**src/rtl/if_fetch_unit.sv**
```systemverilog
// Instruction-fetch stage: owns the PC, issues one outstanding imem request at a time,
// and buffers returned words in a 2-entry FIFO presented to the IF/ID register.
module if_fetch_unit #(
    parameter int                WORD_W   = 32,
    parameter logic [WORD_W-1:0] RESET_PC = '0
) (
    input  logic              clk,
    input  logic              rst,
    input  logic              stallF,
    input  logic              redirect,
    input  logic [WORD_W-1:0] redirect_pc,
    output logic              imem_req,
    output logic [WORD_W-1:0] imem_addr,
    input  logic              imem_gnt,
    input  logic              imem_rvalid,
    input  logic [WORD_W-1:0] imem_rdata,
    output logic [WORD_W-1:0] instrF,
    output logic [WORD_W-1:0] pcF,
    output logic              validF
);

    localparam logic [WORD_W-1:0] ZERO_WORD = '0;
    localparam logic [WORD_W-1:0] PC_STEP   = WORD_W'(4);

    typedef enum logic {
        S_IDLE,
        S_WAIT
    } state_e;

    state_e            state_q;
    logic [WORD_W-1:0] pc_q;
    logic [WORD_W-1:0] reqPc_q;
    logic              drop_q;
    logic [1:0]        count_q, count_d;
    logic [WORD_W-1:0] qPc_q    [2];
    logic [WORD_W-1:0] qInstr_q [2];
    logic [WORD_W-1:0] qPc_d    [2];
    logic [WORD_W-1:0] qInstr_d [2];
    logic              push;
    logic              pop;

    assign validF    = (count_q != 2'd0);
    assign instrF    = validF ? qInstr_q[0] : ZERO_WORD;
    assign pcF       = validF ? qPc_q[0] : ZERO_WORD;
    assign imem_addr = pc_q;
    assign imem_req  = (state_q == S_IDLE) && (count_q < 2'd2) && !redirect && !rst;

    // Entry 0 is always the head; a pop shifts entry 1 down so order is preserved.
    always_comb begin
        push        = (state_q == S_WAIT) && imem_rvalid && !drop_q;
        pop         = validF && !stallF;
        count_d     = count_q;
        qPc_d[0]    = qPc_q[0];
        qPc_d[1]    = qPc_q[1];
        qInstr_d[0] = qInstr_q[0];
        qInstr_d[1] = qInstr_q[1];
        if (push && pop) begin
            if (count_q == 2'd2) begin
                qPc_d[0]    = qPc_q[1];
                qInstr_d[0] = qInstr_q[1];
                qPc_d[1]    = reqPc_q;
                qInstr_d[1] = imem_rdata;
            end else begin
                qPc_d[0]    = reqPc_q;
                qInstr_d[0] = imem_rdata;
            end
        end else if (pop) begin
            qPc_d[0]    = qPc_q[1];
            qInstr_d[0] = qInstr_q[1];
            count_d     = count_q - 2'd1;
        end else if (push) begin
            if (count_q == 2'd0) begin
                qPc_d[0]    = reqPc_q;
                qInstr_d[0] = imem_rdata;
            end else begin
                qPc_d[1]    = reqPc_q;
                qInstr_d[1] = imem_rdata;
            end
            count_d = count_q + 2'd1;
        end
    end

    // A redirect during WAIT cannot cancel the memory access, so drop_q marks its
    // response to be swallowed when it eventually returns.
    always_ff @(posedge clk) begin
        if (rst) begin
            state_q     <= S_IDLE;
            pc_q        <= RESET_PC;
            reqPc_q     <= ZERO_WORD;
            drop_q      <= 1'b0;
            count_q     <= 2'd0;
            qPc_q[0]    <= ZERO_WORD;
            qPc_q[1]    <= ZERO_WORD;
            qInstr_q[0] <= ZERO_WORD;
            qInstr_q[1] <= ZERO_WORD;
        end else if (redirect) begin
            count_q <= 2'd0;
            pc_q    <= redirect_pc;
            if (state_q == S_WAIT) begin
                if (imem_rvalid) begin
                    state_q <= S_IDLE;
                    drop_q  <= 1'b0;
                end else begin
                    drop_q <= 1'b1;
                end
            end
        end else begin
            count_q     <= count_d;
            qPc_q[0]    <= qPc_d[0];
            qPc_q[1]    <= qPc_d[1];
            qInstr_q[0] <= qInstr_d[0];
            qInstr_q[1] <= qInstr_d[1];
            case (state_q)
                S_IDLE: begin
                    if (imem_req && imem_gnt) begin
                        reqPc_q <= pc_q;
                        pc_q    <= pc_q + PC_STEP;
                        state_q <= S_WAIT;
                    end
                end
                S_WAIT: begin
                    if (imem_rvalid) begin
                        drop_q  <= 1'b0;
                        state_q <= S_IDLE;
                    end
                end
                default: state_q <= S_IDLE;
            endcase
        end
    end

endmodule
```
**config.mk**
```make
export PLATFORM = asap7
export DESIGN_NAME = if_fetch_unit
export DESIGN_NICKNAME = d
export VERILOG_FILES = /design/src/rtl/if_fetch_unit.sv
export SDC_FILE = /design/constraint.sdc
export NUM_CORES = 1
export LEC_CHECK = 0
export BUFFER_PORTS_ARGS = -buffer_cell BUFx2_ASAP7_75t_R
export CORE_MARGIN = 2
export CORE_UTILIZATION = 45
export CORNER = BC
export DETAILED_ROUTE_END_ITERATION = 8
export PLACE_DENSITY = 0.78
export SYNTH_ARGS = -nofsm -noshare
export SYNTH_HDL_FRONTEND = slang
export SYNTH_SLANG_ARGS = --single-unit
```
**constraint.sdc**
```tcl
# times in ps, capacitances in fF
create_clock -name clk -period 295 [get_ports clk]
set_input_delay 44.25 -clock clk [delete_from_list [all_inputs] [get_ports clk]]
set_output_delay 44.25 -clock clk [all_outputs]
set_load 0.5 [all_outputs]
```
Word level (Yosys, flattened, before mapping)
Memories as Yosys holds them, arrays and structs flattened.
Cells that the tools add are included.
{ "totals": {"ff_bits": 68, "ram_bits": 128, "inputBits": 70, "out_inout_bits": 98, "wordCells": 83, "mem_count": 2} }
{ "op_classes": {"add_sub_neg": 3, "magnitude_cmp": 1, "n_eq_ne": 2, "muxes": 41, "bitwise": 7, "n_reduce_logical": 22} }
{ "memory_table": {"columns": ["name", "words", "word_bits", "read_ports", "rd_ports_with_merged_regs", "write_ports", "line", "text"], "rows": [
  ["qInstr_q", 2, 32, 2, 0, 2, "36", "logic [WORD_W-1:0] qInstr_q [2];"],
  ["qPc_q", 2, 32, 2, 0, 2, "35", "logic [WORD_W-1:0] qPc_q [2];"]
]} }
{ "ops": {"columns": ["operator", "n"], "rows": [
  ["32-bit two-way mux", 21],
  ["64-bit two-way mux", 4],
  ["32-bit by 3-bit adder with 32-bit output (second input constant)", 1],
  ["1-bit two-way mux", 13],
  ["1-bit logical AND", 8],
  ["2-bit nonzero test", 4],
  ["2-bit AND reduction", 3],
  ["1-bit logical NOT", 4],
  ["2-bit two-way mux", 2],
  ["1-bit bitwise OR", 4],
  ["1-bit inverter", 3],
  ["3-bit AND reduction", 1],
  ["2-bit by 1-bit adder with 2-bit output (second input constant)", 1],
  ["2-bit == test (second input constant)", 1],
  ["2-bit logical NOT", 1],
  ["2-bit less-than comparator (second input constant)", 1],
  ["2-bit inequality test (second input constant)", 1],
  ["1-bit case mux with 2 select lines", 1],
  ["2-bit OR reduction", 1],
  ["2-bit by 1-bit subtractor with 2-bit output (second input constant)", 1]
]} }

Logic depth before layout (Yosys ltp)
Gate-level depths: netlist of the first run.
{ "logic_depth": {"depth_word": 8, "depth_mapped": 8, "mapped_depth_nobuf": 5} }

Worst setup path before layout of the first run
OpenSTA, ideal clock, no wires.
{ "synth_path": {"path_kind": "input port to flip-flop", "from": "in redirect", "to": "mem qInstr_q[1][13], in the netlist qInstr_q[0][45]", "setup_ps": 15.2, "arrival_time_ps": 208.8, "slack_ps": 71.0, "path_stages": 8, "n_path_buf": 4, "path_cell_list": "BUFx2 -> INVx1 -> NAND3x1 -> OR2x2 -> BUFx2 -> BUFx2 -> BUFx2 -> OA211x2"} }
{ "synth_lines": {"columns": ["item", "line", "text"], "rows": [
  ["start, declared", "10", "input logic redirect,"],
  ["end, declared", "36", null]
]} }

Worst setup path in the final report of the first run
{ "layout_path": {"from": "reg count_q[0]", "to": "out pcF[7]"} }
{ "layout_via": {"elab_chain_len": 2} }
{ "layout_rtl": {"columns": ["item", "line", "text"], "rows": [
  ["start, declared", "34", "logic [1:0] count_q, count_d;"],
  ["start signal, assigned", "108", "count_q <= count_d;"],
  ["2-bit nonzero test", "42", "assign validF = (count_q != 2'd0);"],
  ["32-bit two-way mux", "44", "assign pcF = validF ? qPc_q[0] : ZERO_WORD;"],
  ["end, declared", "18", "output logic [WORD_W-1:0] pcF,"]
]} }
Every way passes these cells.

==> results of run 1 <==
==> worst min-delay path: stages <==
cell and delay [ps]:
BUFx2 10, BUFx2 13, AOI22x1 7, OAI22x1 6
==> metrics by stage <==
step | cell area, sq um | utilization | hold WS, ps
after floorplan | 134 | - | 42.4
after detailed placement | 146 | 0.500 | 43.3
after global placement | 146 | 0.500 | 42.9
after global routing | 154 | 0.529 | 0.0936
after CTS | 153 | 0.523 | 0.0111
final | 154 | 0.529 | 2.81
==> power by group <==
| group | total [uW] | internal (uW) | leakage, uW | switching, uW |
|---|---|---|---|---|
| clock | 813 | 428 | 0.00471 | 385 |
| sequential | 1060 | 1030 | 0.0323 | 28.8 |
| combinational | 177 | 93.0 | 0.0664 | 84.1 |
==> per-layer routing <==
| metal | GRT usage | up-vias |
|---|---|---|
| M6 | 0 | 0 |
| M1 | - | 3873 |
| M7 | 0 | - |
| M2 | 0.183 | 5113 |
| M5 | 0.0242 | 2 |
| M4 | 0.0299 | 110 |
| M3 | 0.137 | 556 |
==> cell families after synthesis <==
group	after synthesis	share of synthesized area
AND/OR/NAND/NOR	367	0.245
AO/OA/AOI/OAI	252	0.222
buffers and inverters	228	0.0952
flip-flops	196	0.426
XOR/XNOR	10	0.0121
==> layout make-up <==
class,count,area share
clock inverters,7,0.00604
flip-flops and latches,196,0.370
repair buffers,231,0.115
well taps,126,0.0238
multi-input cells,629,0.416
clock buffers,25,0.0291
inverters,140,0.0397
==> cells in the final DEF (no fill, tap or decap), types with 15 or more instances in the layout <==
cell / n
AND2x2: 68
AO32x1: 74
BUFx10: 16
BUFx2: 207
BUFx3: 15
DFFHQNx1: 194
INVx1: 139
NAND2x1: 195
OA211x2: 105
OA21x2: 19
OR2x2: 42
==> sequential cells by signal, summed over array words and instances (netlist names) <==
name,count
drop_q,1
state_q,1
reqPc_q,32
qInstr_q,64
qPc_q,64
count_q,2
imem_addr,32
==> repair_timing <==
item	CTS	global route
endpoints found under the setup margin	32	39
gates resized for setup	2	3
hold buffers	18	21
setup buffers	0	2
pin swaps	0	0
cloned	0	0
endpoints found under the hold margin	18	21
==> worst max path at each step <==
| stage | start | to | slack, ps | depth (start not counted) |
|---|---|---|---|---|
| floorplan | redirect | qInstr_q[0][45] | 71 | 8 |
| global placement | imem_addr[3] | imem_addr[24] | 52 | 5 |
| detailed placement | imem_addr[3] | imem_addr[24] | 49 | 5 |
| CTS | count_q[1] | pcF[7] | 0.3 | 4 |
| global route | count_q[0] | pcF[6] | 4 | 4 |
| finish | count_q[0] | pcF[7] | 14 | 4 |
==> results.cfg, run 1 <==
[outcome]
status = completed

[critical_path]
r2r_slack_ps = 50
cp.arrival_ps = 237
critPathMaxStageDelay_ps = 55
slowest_stage = DFFHQNx2
timing.rr.start = imem_addr[3]
r2r_end = imem_addr[25]
cp_top_family = flip-flops
cp.required_ps = 251
startpoint_type = flop
cp_max_fo = 50
path_class = reg2out
reg2reg_depth = 5
cp-end-kind = output pin
crit_path_cell_trace = NAND2x2, BUFx4f, AND2x2, BUFx2
cp_num_buf_inv = 2

[place]
dp.cells = 1281
gp_congestion = 0.547
hpwl_microns = 2080
pre_cts_ws_ps = 49.4
portBuffers = 167

[route]
dr_wl_m3_microns = 1320
via_count = 9654
wl_microns = 2960
vias_per_cell = 7.13
ant_nets = 0
wl_m2_microns = 1200
first_pass_iters = 4
wl_m4_microns = 324
drt-initial-drc-count = 262
wl_per_cell_microns = 2.19
drc = 0

[clock_network]
cts_tree = built
h-tree-depth = 4
clk_path_buf_depth = 2
cts-root-buf = BUFx4
cts.sinks = 196
insertion_delay_ps = 64
cts-buffers-inserted = 17
clk_pin_slew_worst_paths_ps = 15

[yosys]
seq_area_frac_synth = 0.426
synth_area_sq_um = 134
ys_types = 34
ys.flop_type = DFFHQNx1
ys_top_cells_by_area = DFFHQNx1 43%, NAND2x1 13%, OA211x2 9.1%
ys_warn_count = 1
syn_avg_cell_area_sq_um = 0.127
synth_top_cell_by_area = DFFHQNx1
ys_ff_latch = 196
async_flop_share = 0
ys_top_cells_by_count = 196 x DFFHQNx1, 196 x NAND2x1, 140 x INVx1, 105 x OA211x2, 84 x BUFx2
syn_inst = 1053
syn_nets = 1123
synth_top_area_frac = 0.426

[layout]
multi_input_area_sq_um = 64.3
fill_cells = 1488
layout.cells.non_filler = 1354
drive_above_1_share = 0.420
layout.nets = 1285
area_delta_synth_final_pct = 15.2
final-seq-area_sq_um = 57.2
antenna_cells = 0

[die]
die_h_microns = 21.3
die_w_microns = 21.3
coreArea_sq_um = 292
dieArea_sq_um = 452
initial_core_util = 0.459
rows = 63
pin_count = 168

[flow_run]
maxCapViolations = 0

[grt]
grt_max_degree = 120
grt_pass1_vias = 8502
grt_remaining_overflow = 0
grt_pass1_wl_microns = 4520
grt_use_total = 0.0762

[hold_path]
holdPathStages = 4
worstHoldEndpoint = imem_addr[28]
hold_start = redirect_pc[28]
min_path_type = in2reg

[timing]
finClkSkew_ps = 4.69
worstMarginPinSlew_ps = 140
hold_violations = 0
relSlewSlack = 0.563
finalSetupTns_ps = 0
period_needed_ps = 281
clock.fmax_ghz = 3.56
finalMaxSlewViolations = 0
worst_slack_ps = 14.2
rsz0062_at_grt = no
fin_crit_sh = 0.952
setup_viol = 0

[pwr]
finalPower_uw = 2050
leakage_uw = 0.103
p_per_area_mw_per_mm2 = 13300
ir_worst_vdd_mv = 5.92
No activity file was read; power rests on OpenSTA's default activity.
==> run 2, diff against run 1 <==
CORE_UTILIZATION = 38   (was 45)
PLACE_DENSITY = 0.7   (was 0.78)
==> results.cfg, run 2 (synthesis gave the netlist of run 1 again) <==
[outcome]
status = completed

[timing]
finalSetupTns_ps = 0
clock.fmax_ghz = 3.48
fin_crit_sh = 0.975
rsz0062_at_grt = no
hold_violations = 0
period_needed_ps = 288
finClkSkew_ps = 5.50
relSlewSlack = 0.569
setup_viol = 0
finalMaxSlewViolations = 0
worstMarginPinSlew_ps = 138

[die]
initial_core_util = 0.391
coreArea_sq_um = 343
pin_count = 168
die_w_microns = 22.8
dieArea_sq_um = 519
rows = 68
die_h_microns = 22.8

[place]
portBuffers = 167
gp_congestion = 0.561
dp.cells = 1287
hpwl_microns = 2120

[grt]
grt_pass1_wl_microns = 4640
grt_remaining_overflow = 0
grt_max_degree = 120
grt_pass1_vias = 8606
grt_use_total = 0.0692

[layout]
final_common_cell = BUFx2
layout.nets = 1282
top_regs = qInstr_q (64), qPc_q (64)
finish.utilization = 0.453
layout.cells.non_filler = 1359
fill_cells = 1693
antenna_cells = 0
final_cell_mix = 208 x BUFx2, 196 x NAND2x1, 194 x DFFHQNx1
multi_input_area_sq_um = 64.2
final-seq-area_sq_um = 57.2
area_delta_synth_final_pct = 15.7
drive_above_1_share = 0.417

[clock_network]
cts-buffers-inserted = 17
cts_tree = built
clk_path_buf_depth = 2
cts-root-buf = BUFx4
cts.sinks = 196
h-tree-depth = 4
clk_pin_slew_worst_paths_ps = 16
insertion_delay_ps = 65

[critical_path]
cp_max_fo = 55
crit_path_cell_trace = NAND2x1, BUFx6f, AND2x2, BUFx2
cp_num_buf_inv = 2
reg2reg_depth = 5
cp.required_ps = 251
path_class = reg2out
worst-path-stages = 4
r2r_slack_ps = 50
cp_top_family = flip-flops
timing.rr.start = imem_addr[3]
startpoint_type = flop
critPathMaxStageDelay_ps = 54
r2r_end = imem_addr[25]
cp-end-kind = output pin
cp.arrival_ps = 243
slowest_stage = DFFHQNx2

[pwr]
finalPower_uw = 2170
ir_worst_vdd_mv = 5.62
p_per_area_mw_per_mm2 = 14000
leakage_uw = 0.104

[route]
via_count = 9571
drc = 0
wl_microns = 3020
vias_per_cell = 7.04
wl_per_cell_microns = 2.22
drt-initial-drc-count = 228
ant_nets = 0
first_pass_iters = 4

[flow_run]
maxCapViolations = 0

[hold_path]
holdPathStages = 4
hold_start = redirect_pc[25]
worstHoldEndpoint = imem_addr[25]
min_path_type = in2reg
[run 2: changes by cell type in the layout (fill, tap and decap cells not counted), moves of 2 or more]
| cell | change |
|---|---|
| BUFx24 | +4 |
| BUFx3 | -2 |
| BUFx12 | -2 |
| BUFx4f | -2 |
| INVx5 | -4 |
[run 2: worst min-delay path: stages]
cell and delay, ps:
BUFx2 10, BUFx2 13, AOI22x1 6, OAI22x1 6
[run 2: cell type report]
| type | instances | share of cell area |
|---|---|---|
| Tap cell | 136 | 0.0255 |
| Inverter | 140 | 0.0395 |
| Clock inverter | 4 | 0.00441 |
| Timing Repair Buffer | 228 | 0.112 |
| Sequential cell | 196 | 0.368 |
| Clock buffer | 26 | 0.0364 |
| Multi-Input combinational cell | 629 | 0.414 |
[run 2: through the flow]
stage,hold WS [ps],worst slack [ps],instance area (sq um)
finish,2.95,7.42,155
global route,0.601,1.98,155
CTS,0.0148,14.0,155
detailed placement,43.2,50.8,146
global placement,42.9,52.5,146
floorplan,42.4,71.0,134
[run 2: timing repair]
action	in CTS	in global routing
hold buffers	38	2
hold endpoints to repair	38	2
gates resized for setup	0	2
setup endpoints to repair	0	30
setup buffers	0	2
[run 2: report_power, final]
| group | internal [uW] | switching, uW | leakage (uW) |
|---|---|---|---|
| registers | 1030 | 29.4 | 0.0323 |
| logic | 93.4 | 84.0 | 0.0657 |
| clock network | 549 | 389 | 0.00583 |
[run 2: worst max path at each step]
stage / startpoint / slack, ps / end
6_report: count_q[0] / 7 / pcF[8]
5_1_grt: count_q[0] / 2 / pcF[7]
4_1_cts: count_q[1] / 14 / instrF[0]
3_5_place_dp: imem_addr[3] / 51 / imem_addr[24]
3_3_place_gp: imem_addr[3] / 52 / imem_addr[24]
2_1_floorplan: redirect / 71 / qInstr_q[0][45]
[run 2: metal layers]
metal / track usage / routed length, microns / up-vias
M7: 0 / 0 / -
M6: 0 / 0 / 0
M5: 0.0174 / 102 / 0
M4: 0.0264 / 278 / 105
M3: 0.130 / 1360 / 487
M2: 0.164 / 1280 / 5113
M1: - / - / 3866
